## config.mk

```make
export PLATFORM = asap7
export DESIGN_NAME = fp_div_arb
export DESIGN_NICKNAME = d
export VERILOG_FILES = /design/src/rtl/fp_div_arb.sv
export SDC_FILE = /design/constraint.sdc
export NUM_CORES = 1
export LEC_CHECK = 0
export ABC_AREA = 0
export BUFFER_PORTS_ARGS = -buffer_cell BUFx2_ASAP7_75t_R
export CELL_PAD_IN_SITES_DETAIL_PLACEMENT = 1
export CELL_PAD_IN_SITES_GLOBAL_PLACEMENT = 2
export CORE_MARGIN = 2
export CORE_UTILIZATION = 26
export CORNER = WC
export CTS_BUF_LIST = BUFx4_ASAP7_75t_R
export CTS_CLUSTER_DIAMETER = 5
export DETAILED_ROUTE_END_ITERATION = 16
export PLACE_DENSITY = 0.89
export SETUP_SLACK_MARGIN = 30.0
export SKIP_LAST_GASP = 1
export SYNTH_ARGS = -nofsm -noshare
export SYNTH_HDL_FRONTEND = slang
export SYNTH_SLANG_ARGS = --single-unit
```

## constraint.sdc

```tcl
# times in ps, capacitances in fF
create_clock -name clk_i -period 370 [get_ports clk_i]
set_clock_uncertainty 15 [all_clocks]
set_input_delay 18.5 -clock clk_i [delete_from_list [all_inputs] [get_ports clk_i]]
set_output_delay 18.5 -clock clk_i [all_outputs]
set_load 5 [all_outputs]
```

## src/rtl/fp_div_arb.sv

```systemverilog
// -----------------------------------------------------------------------------
// fp_div_arb_pkg / fp_div_arb
//
// Purpose:
//   Round-robin arbiter and sequencer that shares one multi-cycle fp_div
//   instance between NUM_REQ requesters.
//   - An op is accepted over a per-requester valid/ready handshake.
//   - The operands are registered and the divider gets a one-cycle start
//     pulse.
//   - The unrounded result and the divide-by-zero flag are captured on the
//     divider's done.
//   - They are returned, tagged with the requester ID and rounding mode, over
//     a valid/ready response channel.
//
// Ports:
//   clk_i, reset_i           clock, synchronous active-high reset
//   req_valid_i/req_ready_o  per-requester handshake (ready is one-hot or 0)
//   req_a_i/req_b_i          packed operands, slice i belongs to requester i
//   req_rnd_i                packed 3-bit rounding modes per requester
//   div_a_o/div_b_o          registered operands to fp_div
//   div_rnd_o                registered rounding mode to fp_div
//   div_start_o              one-cycle start pulse to fp_div
//   div_done_i               done from fp_div
//   div_result_i, div_dz_i   unrounded result bundle and divide-by-zero flag
//   rsp_valid_o/rsp_ready_i  response handshake
//   rsp_result_o, rsp_dz_o   captured result bundle and divide-by-zero flag
//   rsp_rnd_o, rsp_id_o      rounding mode and requester index of the op
//   busy_o                   high whenever the sequencer is not idle
// -----------------------------------------------------------------------------
package fp_div_arb_pkg;

  typedef enum logic [1:0] {
    FP16 = 2'd0,
    FP32 = 2'd1,
    FP64 = 2'd2
  } fp_format_e;

  function automatic int unsigned fp_width(fp_format_e fmt);
    case (fmt)
      FP16:    return 16;
      FP64:    return 64;
      default: return 32;
    endcase
  endfunction

  typedef enum logic [2:0] {
    RNE = 3'd0,
    RTZ = 3'd1,
    RDN = 3'd2,
    RUP = 3'd3,
    RMM = 3'd4
  } roundmode_e;

  // Unrounded divider output for the FP32 datapath: truncated result plus
  // guard/round/sticky bits for the downstream rounder.
  typedef struct packed {
    logic [31:0] u_result;
    logic        guard;
    logic        round;
    logic        sticky;
  } uround_res_t;

endpackage

module fp_div_arb
  import fp_div_arb_pkg::*;
#(
  parameter fp_format_e  FP_FORMAT = FP32,
  parameter int unsigned NUM_REQ   = 2,
  parameter int unsigned RES_WIDTH = $bits(uround_res_t),
  localparam int unsigned FP_WIDTH = fp_width(FP_FORMAT),
  localparam int unsigned ID_WIDTH = $clog2(NUM_REQ)
) (
  input  logic                          clk_i,
  input  logic                          reset_i,
  input  logic [NUM_REQ-1:0]            req_valid_i,
  output logic [NUM_REQ-1:0]            req_ready_o,
  input  logic [NUM_REQ*FP_WIDTH-1:0]   req_a_i,
  input  logic [NUM_REQ*FP_WIDTH-1:0]   req_b_i,
  input  logic [NUM_REQ*3-1:0]          req_rnd_i,
  output logic [FP_WIDTH-1:0]           div_a_o,
  output logic [FP_WIDTH-1:0]           div_b_o,
  output logic [2:0]                    div_rnd_o,
  output logic                          div_start_o,
  input  logic                          div_done_i,
  input  logic [RES_WIDTH-1:0]          div_result_i,
  input  logic                          div_dz_i,
  output logic                          rsp_valid_o,
  input  logic                          rsp_ready_i,
  output logic [RES_WIDTH-1:0]          rsp_result_o,
  output logic                          rsp_dz_o,
  output logic [2:0]                    rsp_rnd_o,
  output logic [ID_WIDTH-1:0]           rsp_id_o,
  output logic                          busy_o
);

  typedef enum logic [1:0] {
    IDLE  = 2'd0,
    ISSUE = 2'd1,
    BUSY  = 2'd2,
    RESP  = 2'd3
  } state_e;

  state_e                state_q,      state_d;
  logic [ID_WIDTH-1:0]   rr_ptr_q,     rr_ptr_d;
  logic [FP_WIDTH-1:0]   div_a_q,      div_a_d;
  logic [FP_WIDTH-1:0]   div_b_q,      div_b_d;
  logic [2:0]            div_rnd_q,    div_rnd_d;
  logic [RES_WIDTH-1:0]  rsp_result_q, rsp_result_d;
  logic                  rsp_dz_q,     rsp_dz_d;
  logic [2:0]            rsp_rnd_q,    rsp_rnd_d;
  logic [ID_WIDTH-1:0]   rsp_id_q,     rsp_id_d;

  logic                  grant_valid;
  logic [ID_WIDTH-1:0]   grant_idx;
  logic [FP_WIDTH-1:0]   sel_a;
  logic [FP_WIDTH-1:0]   sel_b;
  logic [2:0]            sel_rnd;

  // Round-robin pick: the first pass only looks at requesters at or above the
  // pointer, the second pass wraps around to the low indices. Purely a
  // function of the valids and the pointer, so valid never waits on ready.
  // NOTE: every combinational output gets a default before any condition so
  // no path leaves it unassigned and no latch is inferred.
  always_comb begin
    grant_valid = 1'b0;
    grant_idx   = '0;
    for (int i = 0; i < NUM_REQ; i++) begin
      if (!grant_valid && req_valid_i[i] && (ID_WIDTH'(i) >= rr_ptr_q)) begin
        grant_valid = 1'b1;
        grant_idx   = ID_WIDTH'(i);
      end
    end
    for (int i = 0; i < NUM_REQ; i++) begin
      if (!grant_valid && req_valid_i[i]) begin
        grant_valid = 1'b1;
        grant_idx   = ID_WIDTH'(i);
      end
    end
  end

  // Operand mux and one-hot ready; ready is only offered while idle.
  always_comb begin
    sel_a       = '0;
    sel_b       = '0;
    sel_rnd     = '0;
    req_ready_o = '0;
    for (int i = 0; i < NUM_REQ; i++) begin
      if (grant_idx == ID_WIDTH'(i)) begin
        sel_a   = req_a_i[i*FP_WIDTH +: FP_WIDTH];
        sel_b   = req_b_i[i*FP_WIDTH +: FP_WIDTH];
        sel_rnd = req_rnd_i[i*3 +: 3];
      end
      req_ready_o[i] = (state_q == IDLE) && grant_valid
                       && (grant_idx == ID_WIDTH'(i));
    end
  end

  // Next-state and register-update logic.
  always_comb begin
    state_d      = state_q;
    rr_ptr_d     = rr_ptr_q;
    div_a_d      = div_a_q;
    div_b_d      = div_b_q;
    div_rnd_d    = div_rnd_q;
    rsp_result_d = rsp_result_q;
    rsp_dz_d     = rsp_dz_q;
    rsp_rnd_d    = rsp_rnd_q;
    rsp_id_d     = rsp_id_q;

    case (state_q)
      IDLE: begin
        if (grant_valid) begin
          div_a_d   = sel_a;
          div_b_d   = sel_b;
          div_rnd_d = sel_rnd;
          rsp_rnd_d = sel_rnd;
          rsp_id_d  = grant_idx;
          rr_ptr_d  = (grant_idx == ID_WIDTH'(NUM_REQ - 1)) ? '0
                                                             : grant_idx + ID_WIDTH'(1);
          state_d   = ISSUE;
        end
      end
      // The start pulse lives in this state; a done here cannot belong to
      // this op yet and is ignored.
      ISSUE: state_d = BUSY;
      BUSY: begin
        if (div_done_i) begin
          rsp_result_d = div_result_i;
          rsp_dz_d     = div_dz_i;
          state_d      = RESP;
        end
      end
      // Captured response is held until the consumer takes it; a stray done
      // here changes nothing.
      RESP: begin
        if (rsp_ready_i) state_d = IDLE;
      end
      default: state_d = IDLE;
    endcase
  end

  // NOTE: sequential state uses non-blocking assignments so every flop
  // samples the pre-edge values computed above.
  always_ff @(posedge clk_i) begin
    if (reset_i) begin
      // NOTE: the datapath registers are reset as well because they drive
      // output ports directly and must read 0 out of reset.
      state_q      <= IDLE;
      rr_ptr_q     <= '0;
      div_a_q      <= '0;
      div_b_q      <= '0;
      div_rnd_q    <= '0;
      rsp_result_q <= '0;
      rsp_dz_q     <= 1'b0;
      rsp_rnd_q    <= '0;
      rsp_id_q     <= '0;
    end else begin
      state_q      <= state_d;
      rr_ptr_q     <= rr_ptr_d;
      div_a_q      <= div_a_d;
      div_b_q      <= div_b_d;
      div_rnd_q    <= div_rnd_d;
      rsp_result_q <= rsp_result_d;
      rsp_dz_q     <= rsp_dz_d;
      rsp_rnd_q    <= rsp_rnd_d;
      rsp_id_q     <= rsp_id_d;
    end
  end

  // Control outputs decode straight from the state register, so they are
  // glitch-free and drop the cycle after a reset.
  assign div_start_o  = (state_q == ISSUE);
  assign rsp_valid_o  = (state_q == RESP);
  assign busy_o       = (state_q != IDLE);

  assign div_a_o      = div_a_q;
  assign div_b_o      = div_b_q;
  assign div_rnd_o    = div_rnd_q;
  assign rsp_result_o = rsp_result_q;
  assign rsp_dz_o     = rsp_dz_q;
  assign rsp_rnd_o    = rsp_rnd_q;
  assign rsp_id_o     = rsp_id_q;

endmodule

```

; ---- Word-level counts from Yosys, hierarchy flattened
; Cells that the tools add are included.
[op_classes]
n_addsub = 1
n_lt_le_gt_ge = 1
n_eq_ne = 6
muxes = 15
bitwise = 1
n_reduce_logical = 15
[ops]
columns = operator, n
row1 = 2-to-1 mux 32 bit, 2
row2 = 2-to-1 mux 1 bit, 8
row3 = one-hot mux 2 bit (4 select lines), 1
row4 = logical AND 1 bit, 7
row5 = 2-to-1 mux 2 bit, 3
row6 = equality test 2 bit (second input constant), 2
row7 = inequality test 2 bit (second input constant), 2
row8 = AND reduction 2 bit, 2
row9 = logical NOT 1 bit, 3
row10 = 2-to-1 mux 3 bit, 1
row11 = AND reduction 3 bit, 1
row12 = equality test 2 x 1 -> 1 bit (second input constant), 1
row13 = logical NOT 2 bit, 1
row14 = inequality test 2 x 1 -> 1 bit (second input constant), 1
row15 = nonzero test 2 bit, 1
row16 = adder 1 bit (second input constant), 1
row17 = greater-or-equal comparator 1 bit (first input constant), 1
row18 = NOT 1 bit, 1
[totals]
ff_bits = 107
out_inout_bits = 112
elab_cells = 47

; ---- Depth between registers and ports, before layout
; Gate-level depths: netlist of the first run.
[logic_depth]
word_depth = 14
mapped_depth = 7
ltp_nobuf = 4

; ---- Least setup slack after synthesis of the first run
; Ideal clock, no wire load.
[synth_timing]
path_type = reg2reg
from = register state_q[0]
to = register rsp_result_q[0] (netlist: rsp_result_o[0])
setup_ps = 27.6
arrival_time_ps = 322.2
path_slack_ps = 5.2
path_stages_with_launch = 8
n_path_buf = 3
period_less_slack_ps = 364.8
path_cell_list = DFFHQNx1 -> INVx2 -> OR3x1 -> BUFx3 -> BUFx6f -> NAND2x1 -> OA211x2 -> BUFx2
[synth_via]
elab_chain_cells = 2
[synth_rtl]
columns = item, line
row1 = from (decl), 104  ; state_e state_q, state_d;
row2 = from (signal assigned), 219  ; state_q <= state_d;
row3 = equality test 2 bit, 171  ; case (state_q)
row4 = AND reduction 2 bit (no line), n/a
row5 = to (signal assigned), 224  ; rsp_result_q <= rsp_result_d;
row6 = to (decl), 109  ; logic [RES_WIDTH-1:0] rsp_result_q, rsp_result_d;
; No other way between the ends.
; A chain may end at the register's enable or synchronous reset.

; ---- Worst setup path after layout of the first run
[layout_timing]
from = register state_q[0]
to = register div_a_q[11] (netlist: div_a_o[11])
[layout_via]
elab_chain_cells = 2
[layout_rtl]
columns = item, line
row1 = logical NOT 2 bit, 171
row2 = AND reduction 2 bit (no line), n/a
row3 = to (signal assigned), 221  ; div_a_q <= div_a_d;
row4 = to (decl), 106  ; logic [FP_WIDTH-1:0] div_a_q, div_a_d;
; No other way between the ends.

==> run summary, run 1 <==
The floorplan die area is 452.5 sq um. The chip width is 21.27 microns. The clock net in this run drives a total of 107 sinks. The cell area after technology mapping is 77.58 sq um. The transition time at the pin with the least slew margin came out at 244.1 ps. The fraction of the mapped netlist area in adder cells came out at 0. The power per cell area came out at 6191 nW/um^2. After detailed routing, the number of remaining DRC violations is 0. The proportion of power drawn by combinational gates is 0.429. The checks that failed: setup timing. The number of warnings issued by yosys came out at 1. The mean instance size in the synthesized netlist is 0.1315 sq um. The average wire per cell in the routed design is 2.692 microns. The first global-routing pass estimated 4.389 mm of wire. The compound-gate portion of the synthesized area is 0.3052. The run finished, with violations left. The vias per cell came out at 6.184. The analysis attributes to net switching a power of 306.6 uW.

The net count of the finished layout is 1,470. The post-synthesis net count came out at 766. The clock transition time at the flip-flop clock pins of the worst setup and hold paths is 54 ps. The routed wire length is 3.836 mm.

The worst slew margin relative to its limit came out at 0.2372. The number of rows created at floorplan came out at 63. Setup repair after global routing could not meet its margin everywhere. Of the available clock period, the critical path in the final layout requires 1.067.

The detail route stage leaves a number of antenna-violating nets equal to 0. The worst setup path is launched from a flip-flop. The number of max-slew violations in the final report is 0.

The total vias in the final route came out at 8,812. The clock reaches the later pin of the worst-skew pair after 103 ps. For this run, the register share of the synthesized area comes to 0.4022. The netlist uses 22 different library cells. The clock period minus final worst setup slack is 394.8 ps. Data on the critical path arrives at its endpoint at 466 ps. At the end of routability-driven placement, the weighted congestion stood at 0.5520. The number of antenna diodes came out at 0. The number of buffers added by the clock tree synthesis step came out at 9. The root buffer cell is BUFx4_ASAP7_75t_R.

Sorting the synthesized cells by area gives the leading types as DFFHQNx1_ASAP7_75t_R, AOI211x1_ASAP7_75t_R, AO22x1_ASAP7_75t_R. After global routing the overflow that remains totals 0. The worst setup timing slack at the placement stage came out at 0.6217 ps. The largest vdd supply drop is 2.213 mV.

Of the total power, the share spent switching nets is 0.3608. The number of optimization iterations in the first detailed-route pass came out at 4. TritonCTS built the clock tree. The basic-gate share of the synthesized area counting and, or, nand and nor cells came out at 0.1270. Port buffering added 287 buffers.

The area added between synthesis and finish came out at 76.94%. The leakage power of the design came out at 1.795 uW. The number of global-route vias before repair is 7,411. The area share of the leading cell type in the synthesized netlist came out at 0.4022. The share of total power dissipated in sequential elements is 0.387.

For this design, the slowest cell found on the critical path is DFFHQNx1_ASAP7_75t_R. The worst hold path belongs to the class input pin to flip-flop. Setup total negative slack on the finished layout was measured at -1094 ps. In this run the number of H-tree levels came out at 3.

The start-to-end type of the worst setup path is flip-flop to flip-flop. The instance count of the mapped netlist came out at 590. The largest single stage delay on the critical path is 95 ps. The DRC violation total after the first TritonRoute iteration came out at 96.

Entering global routing, the biggest net connects 41 pins. 288 I/O pins were placed. Of the cells placed in the final design, the portion with a size suffix greater than 1 is 0.7152. Of the total synthesized cell area, the portion taken by XOR and XNOR cells is 0. The largest buffer count on any clock path came out at 2.

The total core area came out at 292.1 sq um. The worst setup path is captured at a flip-flop. The flop and latch count out of synthesis came out at 107.

The aggregate global-route resource usage came out at 0.07844. The critical path goes through AND2x4 > BUFx2 > OAI21x1 > BUFx6f > BUFx6f > AO22x1 > OA21x2. After synthesis, the largest family of logic cells by area is compound AO/OA/AOI/OAI gates. The floorplan step set the die height to 21.27 microns. The internal portion of the total power is 541.5 uW. The reported max-cap violation count came out at 0. The worst-path maximum fanout came out at 6. The clock power share came out at 0.184. The timing-limited maximum frequency came out at 2533 MHz. Setup violations remaining at the end of the flow were counted as 91. The post-layout worst setup margin is -24.84 ps. The number of hold-slack violations in the final timing report is 0. The endpoint required time on the critical path is 441 ps.

The wire-length estimate of the detail-placed layout is 1.965 mm. By instance count, the cell type seen most on the critical path is BUFx6f_ASAP7_75t_R. The effective utilization at floorplan came out at 0.2656. Summed over all instances, the cell type with the most area after synthesis is DFFHQNx1_ASAP7_75t_R.
==> path summary, 6_finish.rpt <==
check,startpoint,end,slack (ps),cells after the start
worst max-delay path,state_q[0]$_SDFFE_PP0P_,div_a_o[11]$_SDFFE_PP0P_,-25,7
worst min-delay path,req_a_i[33],div_a_o[1]$_SDFFE_PP0P_,6,6
worst max register to register,state_q[0]$_SDFFE_PP0P_,div_a_o[11]$_SDFFE_PP0P_,-25,7
worst min register to register,div_b_o[24]$_SDFFE_PP0P_,div_b_o[24]$_SDFFE_PP0P_,70,1
==> stage by stage <==
stage,area [sq um],total power [uW],hold WS (ps),util,instances
finish,137.3,849.9,5.759,0.4700,1425
global route,137.3,874.6,0.3995,0.4700,1425
CTS,119.4,802.6,-54.67,0.4088,1185
detailed placement,98.25,598.1,33.60,0.3364,942
global placement,98.25,596.4,33.40,0.3364,942
floorplan,79.56,534.6,6.392,-,590
==> worst max-delay path: cells and delay by family, from the launching register on <==
family	cells	cell delay [ps]
and+or+nand+nor	1	43
buffers and inverters	3	119
DFF	1	95
AOI/OAI and AO/OA	3	100
==> synthesized netlist by cell type <==
cell / instances
INVx1_ASAP7_75t_R: 108
DFFHQNx1_ASAP7_75t_R: 107
AOI211x1_ASAP7_75t_R: 50
AND2x2_ASAP7_75t_R: 44
AO22x1_ASAP7_75t_R: 43
OA21x2_ASAP7_75t_R: 43
BUFx3_ASAP7_75t_R: 42
NAND2x1_ASAP7_75t_R: 37
OA211x2_ASAP7_75t_R: 37
BUFx2_ASAP7_75t_R: 31
AND3x1_ASAP7_75t_R: 24
BUFx6f_ASAP7_75t_R: 5
AO21x1_ASAP7_75t_R: 4
BUFx12f_ASAP7_75t_R: 4
BUFx4f_ASAP7_75t_R: 3
AND2x4_ASAP7_75t_R: 2
AND3x4_ASAP7_75t_R: 1
AOI21x1_ASAP7_75t_R: 1
INVx2_ASAP7_75t_R: 1
NOR2x1_ASAP7_75t_R: 1
OAI21x1_ASAP7_75t_R: 1
OR3x1_ASAP7_75t_R: 1
==> metal layers <==
| layer | global-route usage | share of wire | wire length (microns) |
|---|---|---|---|
| M6 | 0 | 0 | 0 |
| M7 | 0 | 0 | 0 |
| M3 | 0.1539 | 0.50 | 1922 |
| M4 | 0.04692 | 0.11 | 407 |
| M5 | 0.04312 | 0.084 | 322 |
| M2 | 0.1420 | 0.31 | 1183 |
==> timing repair <==
action                     CTS  global route
hold endpoints to repair   105           105
cloned                       9             0
pin swaps                    4             1
hold buffers               199           238
setup endpoints to repair  109           111
gates resized for setup     42             5
setup buffers               19             2
==> kinds of logic after synthesis <==
family,Yosys count
buffers and inverters,194
AO/OA/AOI/OAI,179
AND/OR/NAND/NOR,110
flip-flops,107
==> layout by cell type, fill, tap and decap left out, types with 8 or more instances in the layout <==
cell,synthesis,final
AO22x1_ASAP7_75t_R,43,42
BUFx4_ASAP7_75t_R,0,9
OA21x2_ASAP7_75t_R,43,43
BUFx12f_ASAP7_75t_R,4,8
AOI211x1_ASAP7_75t_R,50,50
AND3x1_ASAP7_75t_R,24,24
DFFHQNx1_ASAP7_75t_R,107,107
BUFx2_ASAP7_75t_R,31,737
BUFx3_ASAP7_75t_R,42,8
AND2x4_ASAP7_75t_R,2,23
BUFx6f_ASAP7_75t_R,5,17
NAND2x1_ASAP7_75t_R,37,34
INVx1_ASAP7_75t_R,108,107
AND2x2_ASAP7_75t_R,44,23
OA211x2_ASAP7_75t_R,37,37
==> flip-flops by register name (all words and copies together), names as in the netlist <==
register      flops
rsp_result_o     35
div_a_o          32
div_b_o          32
rsp_rnd_o         3
state_q           2
rr_ptr_q          1
rsp_dz_o          1
rsp_id_o          1
==> area by class of cell <==
class,instances,area (sq um)
inverters,109,4.811
repair buffers,775,59.76
flip-flops and latches,107,31.20
clock inverters,7,1.414
multi-input cells,292,35.49
fillers,2127,154.8
clock buffers,9,0.9185
well taps,126,3.674
==> power groups by stage <==
stage	logic, uW	clock network (uW)	registers [uW]
global placement	258	0	339
detailed placement	259	0	339
finish	365	156	329
CTS	319	156	327
global route	379	165	330
floorplan	197	0	338
No activity file was read; power rests on OpenSTA's default activity.
==> inputs of run 2 (changes only) <==
Settings changed: CELL_PAD_IN_SITES_DETAIL_PLACEMENT 1 to 0, CELL_PAD_IN_SITES_GLOBAL_PLACEMENT 2 to 1, CORE_UTILIZATION 26 to 33, PLACE_DENSITY 0.89 to 0.9.
==> run summary, run 2 (synthesis gave the netlist of run 1 again) <==
The classification of the worst-slack hold path is input pin to flip-flop. The signal on the critical path passes through AND2x4 > BUFx2 > OAI21x1 > BUFx6f > BUFx3 > BUFx6f > AO22x1 > OA21x2. The clock period minus final worst setup slack is 394.5 ps (-0.3755 ps). The number of global-route vias before repair was 7,016 (-5.3%).

The DRC violation total after the first TritonRoute iteration was 183 (+91%). The transition time at the pin with the least slew margin came out at 237.9 ps (-6.193 ps). The global-route wire length before repair came out at 3.950 mm (-10%). The number of antenna diodes is 0 (unchanged). The clock power share is 0.170 (-0.014).

The final net count came out at 1,452 (-1.2%). The internal reg-to-reg setup slack was -24 ps (about the same). The library cells used most frequently in the layout, excluding fill and tap cells, are BUFx2_ASAP7_75t_R, DFFHQNx1_ASAP7_75t_R, INVx1_ASAP7_75t_R. The number of optimization iterations in the first detailed-route pass came to 4 (unchanged). The switching power came out at 283.9 uW (-7.4%). The aggregate global-route resource usage is 0.08503 (+0.006585). The worst setup timing slack at the placement stage is 13.44 ps (+12.82 ps). The flip-flop count of the largest register, all copies and words added is 35 (unchanged). The number of hold-slack violations in the final timing report is 0 (unchanged). Relative to the synthesized area, the layout overhead comes to 74.93%.

The number of buffers added by the clock tree synthesis step is 9 (unchanged). The total of fill cells in the finished design is 957 (-55%). The total core area is 230.2 sq um (-21%). STA classifies the critical path endpoint as a flip-flop.

The post-detailed-placement half-perimeter wirelength was 1.767 mm (-10%). The area of placed instances came out at 97.09 sq um (-1.2%). STA classifies the critical path startpoint as a flip-flop. The slowest stage of the critical path belongs to the cell DFFHQNx1_ASAP7_75t_R. The worst-path maximum fanout is 8 (+2). The timing-limited maximum frequency is 2535 MHz (about the same). The number of max-slew violations in the final report was 0 (unchanged). The fraction of power spent switching nets came out at 0.3399 (-0.02093). TritonCTS built the clock tree. The number of input and output port buffers inserted came out at 287 (unchanged).

The antenna violation net count after detailed routing came to 0 (unchanged). The cell depth of the worst hold path is 6 (unchanged). The largest vdd supply drop came out at 2.324 mV (+5.0%). The floorplan die area came out at 373.7 sq um (-17%).

The part of the total power dissipated in sequential elements came out at 0.392 (+0.005). The arrival time at the worst endpoint is 459 ps (-7 ps). The worst hold path begins at req_a_i[35]. The worst register-to-register path ends at div_a_o[21]$_SDFFE_PP0P_.

The number of ports placed on the die boundary came out at 288 (unchanged). The vertical extent of the die is 19.33 microns (-9.1%). The number of rows created at floorplan came to 56 (-11%). The number of sinks on the clock net came to 107 (unchanged).

The endpoint required time on the critical path is 434 ps (-7 ps). The chip width is 19.33 microns (-9.1%). The fraction of final layout cells with drive strength greater than 1 is 0.7117 (-0.003447).

The worst-skew pair later-pin latency was 100 ps (-3 ps). The DRC violations left came out at 0 (unchanged). The area of all placed cells without fillers came to 135.7 sq um (-1.1%). The leakage power of the design came out at 1.806 uW (+0.60%). The length in cells of the worst reg-to-reg path came out at 8 (+1). Setup repair after global routing could not meet its margin everywhere. The ratio of final minimum period to clock period came out at 1.066 (about the same). The worst hold path terminates at div_a_o[3]$_SDFFE_PP0P_. The largest buffer count on any clock path came to 2 (unchanged).

The checks that failed: setup timing. The flow ran to the end, but the final reports show violations. The vias per cell came out at 6.155 (-0.46%). The reported max-cap violation count came out at 0 (unchanged). The average wire per cell in the routed design came to 2.296 microns (-15%). The count of final setup violators came to 73 (-20%).

The setup path with the least slack is of type flip-flop to flip-flop. The worst register-to-register path begins at state_q[1]$_SDFFE_PP0P_. The final global-route overflow total is 0 (unchanged). The pin count of the biggest net entering global routing is 39 (-4.9%). The internal power consumption is 549.7 uW (+1.5%).

The post-layout worst setup margin is -24.47 ps (+0.3755 ps). The global placer's final weighted congestion is 0.5676 (+2.8%). The total vias in the final route came out at 8,568 (-2.8%).

The worst slew margin relative to its limit came to 0.2565 (+0.01935). The root buffer cell is BUFx4_ASAP7_75t_R. The peak per-stage delay on the critical path is 96 ps (about the same). The clock transition time at the flip-flop clock pins of the worst setup and hold paths came out at 49 ps (-5 ps).

The effective utilization at floorplan came to 0.3369 (+0.07134). The most numerous cell type found on the critical path is BUFx6f_ASAP7_75t_R. The first element of the critical path is state_q[1]$_SDFFE_PP0P_. The routed wire length is 3.196 mm (-17%).

The maximum level of the CTS H-tree came to 3 (unchanged). The power per cell area came out at 6156 nW/um^2 (-0.58%). The proportion of power drawn by combinational gates is 0.438 (+0.009).

Leaving out fill and tap cells, the most frequent cell in the layout is BUFx2_ASAP7_75t_R.
## run 2: layer usage
metal	wire length [microns]	GRT usage	vias to the layer above
M5	267	0.04854	8
M6	0	0	8
M4	411	0.04848	209
M7	17	0	-
M2	962	0.1634	4312
M1	-	-	3291
M3	1535	0.1598	740
## run 2: area by class of cell
class	count	area, sq um	share of cell area
Multi-Input combinational cell	292	35.43	0.2611
Inverter	109	4.826	0.03556
Timing Repair Buffer	757	59.46	0.4381
Clock inverter	3	0.3062	0.002256
Sequential cell	107	31.20	0.2299
Tap cell	112	3.266	0.02407
Clock buffer	12	1.225	0.009024
## run 2: how the worst max path moves through the flow
stage,slack [ps],endpoint,depth (start not counted)
6_report,-24,div_a_o[21]$_SDFFE_PP0P_,8
5_1_grt,-37,req_ready_o[0],4
4_1_cts,-21,req_ready_o[0],4
3_5_place_dp,13,rsp_result_o[31]$_SDFFE_PP0P_,5
3_3_place_gp,14,rsp_result_o[11]$_SDFFE_PP0P_,5
2_1_floorplan,14,rsp_result_o[0]$_SDFFE_PP0P_,7
## run 2: metrics by stage
| step | TNS, ps | hold WS, ps | total power, uW | utilization | std cells |
|---|---|---|---|---|---|
| 6_report | -759.3 | 10.59 | 835.4 | 0.5894 | 1392 |
| 5_1_grt | -1789 | 4.244 | 858.0 | 0.5894 | 1392 |
| 4_1_cts | -300.8 | -45.22 | 792.2 | 0.5177 | 1176 |
| 3_5_place_dp | 0 | 35.38 | 589.3 | 0.4217 | 922 |
| 3_3_place_gp | 0 | 35.93 | 588.7 | 0.4217 | 922 |
| 2_1_floorplan | 0 | 6.392 | 534.6 | - | 590 |
## run 2: power by group through the flow
stage / combinational [uW] / clock (uW) / sequential (uW)
2_1_floorplan: 197 / 0 / 338
3_3_place_gp: 250 / 0 / 339
3_5_place_dp: 251 / 0 / 339
4_1_cts: 322 / 143 / 327
5_1_grt: 379 / 149 / 329
6_report: 366 / 142 / 328
## run 2: critical path, delay by kind of cell, from the launching register on
family          cells  cell delay (ps)
buf+inv             4              129
flops               1               96
compound gates      3               91
simple gates        1               41
## run 2: repair_timing
item / in CTS / in global routing
hold buffers: 197 / 211
endpoints found under the hold margin: 106 / 106
setup buffers: 24 / 4
gates cloned: 18 / 1
resized for setup: 71 / 17
setup endpoints to repair: 109 / 110
pin swaps: 6 / 1
==> inputs of run 3 (changes only) <==
Settings changed: ABC_AREA 0 to 1, CORE_UTILIZATION 33 to 35, PLACE_DENSITY 0.9 to 0.92.
==> run summary, run 3 <==
The number of input and output port buffers inserted came to 287 (unchanged). The fraction of final layout cells with drive strength greater than 1 is 0.5742 (-0.1375). The clock power share is 0.180 (+0.010).

The M3 layer wire length in the routed design is 2.066 mm (+35%). The ratio of final minimum period to clock period was 1.087 (+0.02096). The timing-limited maximum frequency is 2486 MHz (-1.9%).

The DRC violations left is 0 (unchanged). The kind of cell with the highest combined delay along the critical path is flip-flops. The floorplan die area was 415.2 sq um (+11%).

The instance count of the mapped netlist came out at 809 (+37%). The flip-flop count of the largest register, all copies and words added is 35 (unchanged). After synthesis, the largest family of logic cells by area is compound AO/OA/AOI/OAI gates. The worst-skew pair later-pin latency is 103 ps (+3 ps). The chip width is 20.38 microns (+5.4%). The number of optimization iterations in the first detailed-route pass came out at 4 (unchanged). The M4 wirelength from detailed routing is 428 microns (+4.1%). The antenna violation net count after detailed routing is 0 (unchanged).

INVx1_ASAP7_75t_R is the most common cell in the netlist. The number of rows created at floorplan was 60 (+7.1%). The vertical extent of the die is 20.38 microns (+5.4%). The count of final setup violators came to 25 (-66%). The post-detailed-placement half-perimeter wirelength is 2.082 mm (+18%). The root buffer cell chosen for the clock tree is BUFx4_ASAP7_75t_R. The worst-path maximum fanout came out at 2 (-6). The part of the total power dissipated in sequential elements came to 0.338 (-0.054).

The effective utilization at floorplan is 0.3553 (+0.01835). The cell depth of the worst hold path was 5 (-1). The clock transition time at the flip-flop clock pins of the worst setup and hold paths came out at 56 ps (+7 ps). The average wire per cell in the routed design came out at 2.222 microns (-3.2%).

The startpoint identified for the worst register-to-register timing path is rr_ptr_q$_SDFFE_PP0P_. The final hold slack came out at -17.26 ps (-27.85 ps). In the synthesized netlist the dominant register cell turns out to be DFFHQNx1_ASAP7_75t_R. The cell accounting for the most synthesized area is DFFHQNx1_ASAP7_75t_R. The total core area is 264.2 sq um (+15%). The TritonCTS clock tree is built. In this run the critical register-to-register path is captured at div_b_o[14]$_SDFFE_PP0P_.

The final global-route overflow total is 0 (unchanged). The reported max-cap violation count is 0 (unchanged). The total of fill cells in the finished design is 1,115 (+17%).

The routed wire length was 4.009 mm (+25%). Setup repair after global routing could not meet its margin everywhere. STA classifies the critical path startpoint as a flip-flop. The largest vdd supply drop was 3.079 mV (+33%). The total instance count after detailed placement came out at 1,188 (+29%). The power per cell area was 5534 nW/um^2 (-10%). The post-layout worst setup margin is -32.22 ps (-7.755 ps). The fraction of power spent switching nets came to 0.3982 (+0.05831). Leaving out fill and tap cells, the most frequent cells in the layout are BUFx2_ASAP7_75t_R, INVx1_ASAP7_75t_R, AOI21x1_ASAP7_75t_R. The sum of buffers and inverters on the critical path was 4 (unchanged).

The number of ports placed on the die boundary came to 288 (unchanged). The global-route wire length before repair is 4.496 mm (+14%). The maximum level of the CTS H-tree came out at 3 (unchanged). The number of max-slew violations in the final report is 0 (unchanged). The worst slew margin relative to its limit came out at 0.3094 (+0.05286). The number of antenna diodes came out at 0 (unchanged). Leaving out fill and tap cells, the most frequent cell in the layout is BUFx2_ASAP7_75t_R. The compound-gate portion of the synthesized area is 0.4250 (+0.1198). The startpoint identified for the worst hold timing path is req_b_i[50]. Ranked by instance count, the synthesized netlist is headed by INVx1_ASAP7_75t_R, AOI21x1_ASAP7_75t_R, DFFHQNx1_ASAP7_75t_R.

The internal reg-to-reg setup slack is -14 ps (+11 ps). The sequential cell area is 31.22 sq um (about the same). The largest buffer count on any clock path is 2 (unchanged). The area added between synthesis and finish came out at 81.94%. The post-synthesis net count came to 985 (+29%). The area share of the leading cell type in the synthesized netlist came out at 0.3324 (-0.06978). The most frequent cell on the critical path is NAND2x2_ASAP7_75t_R. The clock period minus final worst setup slack was 402.2 ps (+7.755 ps).

The leakage power of the design came out at 2.107 uW (+17%). The checks that failed: hold timing, setup timing. The async set or reset register ratio after synthesis came out at 0 (unchanged). The DRC violation total after the first TritonRoute iteration came out at 89 (-51%). The flow ran to the end, but the final reports show violations. The worst setup path is captured at a primary output.

The final non-filler cell total is 1,804 (+30%). The internal power consumption is 566.6 uW (+3.1%). The parity-gate share of the synthesized area counting xor and xnor cells is 0 (unchanged). The combined area of the multi-input logic cells came out at 48.26 sq um (+36%). The length in cells of the worst reg-to-reg path came to 9 (+1). The number of warnings issued by yosys is 1 (unchanged). By area the synthesized netlist is led by DFFHQNx1_ASAP7_75t_R, AOI21x1_ASAP7_75t_R, OAI21x1_ASAP7_75t_R. Among all stages on the critical path, the largest delay is contributed by DFFHQNx2_ASAP7_75t_R. The endpoint required time on the critical path was 337 ps (-98 ps). The total vias in the final route is 10,979 (+28%). The M2 wire length is 1.139 mm (+18%). The peak per-stage delay on the critical path was 110 ps (+14 ps). The switching power came out at 376.3 uW (+33%).

The aggregate global-route resource usage was 0.08521 (+0.0001832). The number of hold-slack violations in the final timing report came out at 6 (+6). The setup path with the least slack is of type flip-flop to primary output. The total power came out at 945.1 uW (+13%). The cell area after technology mapping is 93.87 sq um (+21%). The flop and latch count out of synthesis came to 107 (unchanged). The pin count of the biggest net entering global routing is 45 (+15%). The global placer's final weighted congestion is 0.5506 (-3.0%). The final net count was 1,855 (+28%). The mean instance size in the synthesized netlist is 0.1160 sq um (-12%).

The number of global-route vias before repair came to 8,356 (+19%). The final core utilization came out at 0.6464 (+0.05700). The worst setup timing slack at the placement stage is 20.92 ps (+7.482 ps). The fraction of the yosys area taken by sequential cells is 0.3324 (-0.06978). For hold timing, the worst endpoint is div_b_o[18]$_SDFFE_PP0P_.

The classification of the worst-slack hold path is input pin to flip-flop. The number of buffers added by the clock tree synthesis step is 9 (unchanged). The transition time at the pin with the least slew margin is 221.0 ps (-16.91 ps). Walking the worst path, the cells encountered are NAND2x2 > NAND2x2 > BUFx6f > INVx5 > NAND2x2 > INVx2 > BUFx6f. The distinct cell type count after synthesis was 21 (-4.5%). The proportion of power drawn by combinational gates came to 0.482 (+0.044). The number of sinks on the clock net is 107 (unchanged). The arrival time at the worst endpoint came out at 369 ps (-90 ps).

The basic-gate share of the synthesized area counting and, or, nand and nor cells is 0.07891 (-0.04814). The vias per cell is 6.086 (-1.1%). The fraction of the mapped netlist area in adder cells came out at 0 (unchanged).
run 3: cell types whose count changed after synthesis, sizes merged, moves of 41 or more:
cell / delta
OA21: -41
INV: +126
AND2: -46
OAI21: +102
AOI21: +170
AO22: -43
run 3: what timing repair did:
item                                    4_1_cts  5_1_grt
hold buffers                                247      301
endpoints found under the hold margin       105      104
setup buffers                                13       20
endpoints found under the setup margin       80      110
gates cloned                                 10        9
pin swaps                                     5        5
gates resized for setup                      72       48
run 3: worst register-to-register path: stages, from the launching register on:
cell and delay [ps]:
DFFHQNx2_ASAP7_75t_R 110, NAND2x2_ASAP7_75t_R 33, NAND2x2_ASAP7_75t_R 24, BUFx6f_ASAP7_75t_R 32, INVx5_ASAP7_75t_R 12, BUFx2_ASAP7_75t_R 31
BUFx12f_ASAP7_75t_R 30, BUFx6f_ASAP7_75t_R 30, NAND2x1_ASAP7_75t_R 20, AOI21x1_ASAP7_75t_R 25
run 3: routing by layer:
layer	part of all wire	up-vias	GRT usage
M1	-	4241	-
M2	0.28	5664	0.1637
M3	0.52	813	0.1679
M4	0.11	255	0.03804
M5	0.092	4	0.04909
M6	0	2	0
M7	0.00075	-	0
run 3: layout make-up:
cell class                      count  share of cell area
Multi-Input combinational cell    404              0.2826
Timing Repair Buffer              921              0.4329
Inverter                          235             0.06207
Clock buffer                        9            0.005379
Timing Repair inverter              1           0.0008537
Tap cell                          120             0.02049
Sequential cell                   107              0.1828
Clock inverter                      7             0.01289
run 3: cells by family (layout without fill, tap and decap cells):
group	after synthesis	count (layout)
buf+inv	299	1173
compound gates	321	321
flops	107	107
simple gates	82	83
run 3: per-stage QoR:
step           area (sq um)  TNS (ps)
2_1_floorplan         94.64    -228.5
3_3_place_gp          117.6         0
3_5_place_dp          117.6         0
4_1_cts               143.9    -121.0
5_1_grt               170.8    -722.8
6_report              170.8    -196.0
run 3: power by group through the flow:
stage	registers (uW)	clock network [uW]	logic, uW
global placement	330	0	307
floorplan	330	0	230
detailed placement	331	0	308
CTS	319	172	378
finish	320	170	455
global route	321	179	472
run 3: worst max-delay path by stage:
stage                             from                       end  slack (ps)  cells after the start
2_1_floorplan  state_q[0]$_SDFFE_PP0P_  div_b_o[18]$_SDFFE_PP0P_         -10                      7
3_3_place_gp   state_q[1]$_SDFFE_PP0P_  div_a_o[22]$_SDFFE_PP0P_          25                      5
3_5_place_dp   state_q[1]$_SDFFE_PP0P_  div_b_o[31]$_SDFFE_PP0P_          21                      5
4_1_cts        state_q[0]$_SDFFE_PP0P_               rsp_valid_o         -33                      5
5_1_grt          rr_ptr_q$_SDFFE_PP0P_            req_ready_o[1]         -48                      7
6_report         rr_ptr_q$_SDFFE_PP0P_            req_ready_o[1]         -32                      7
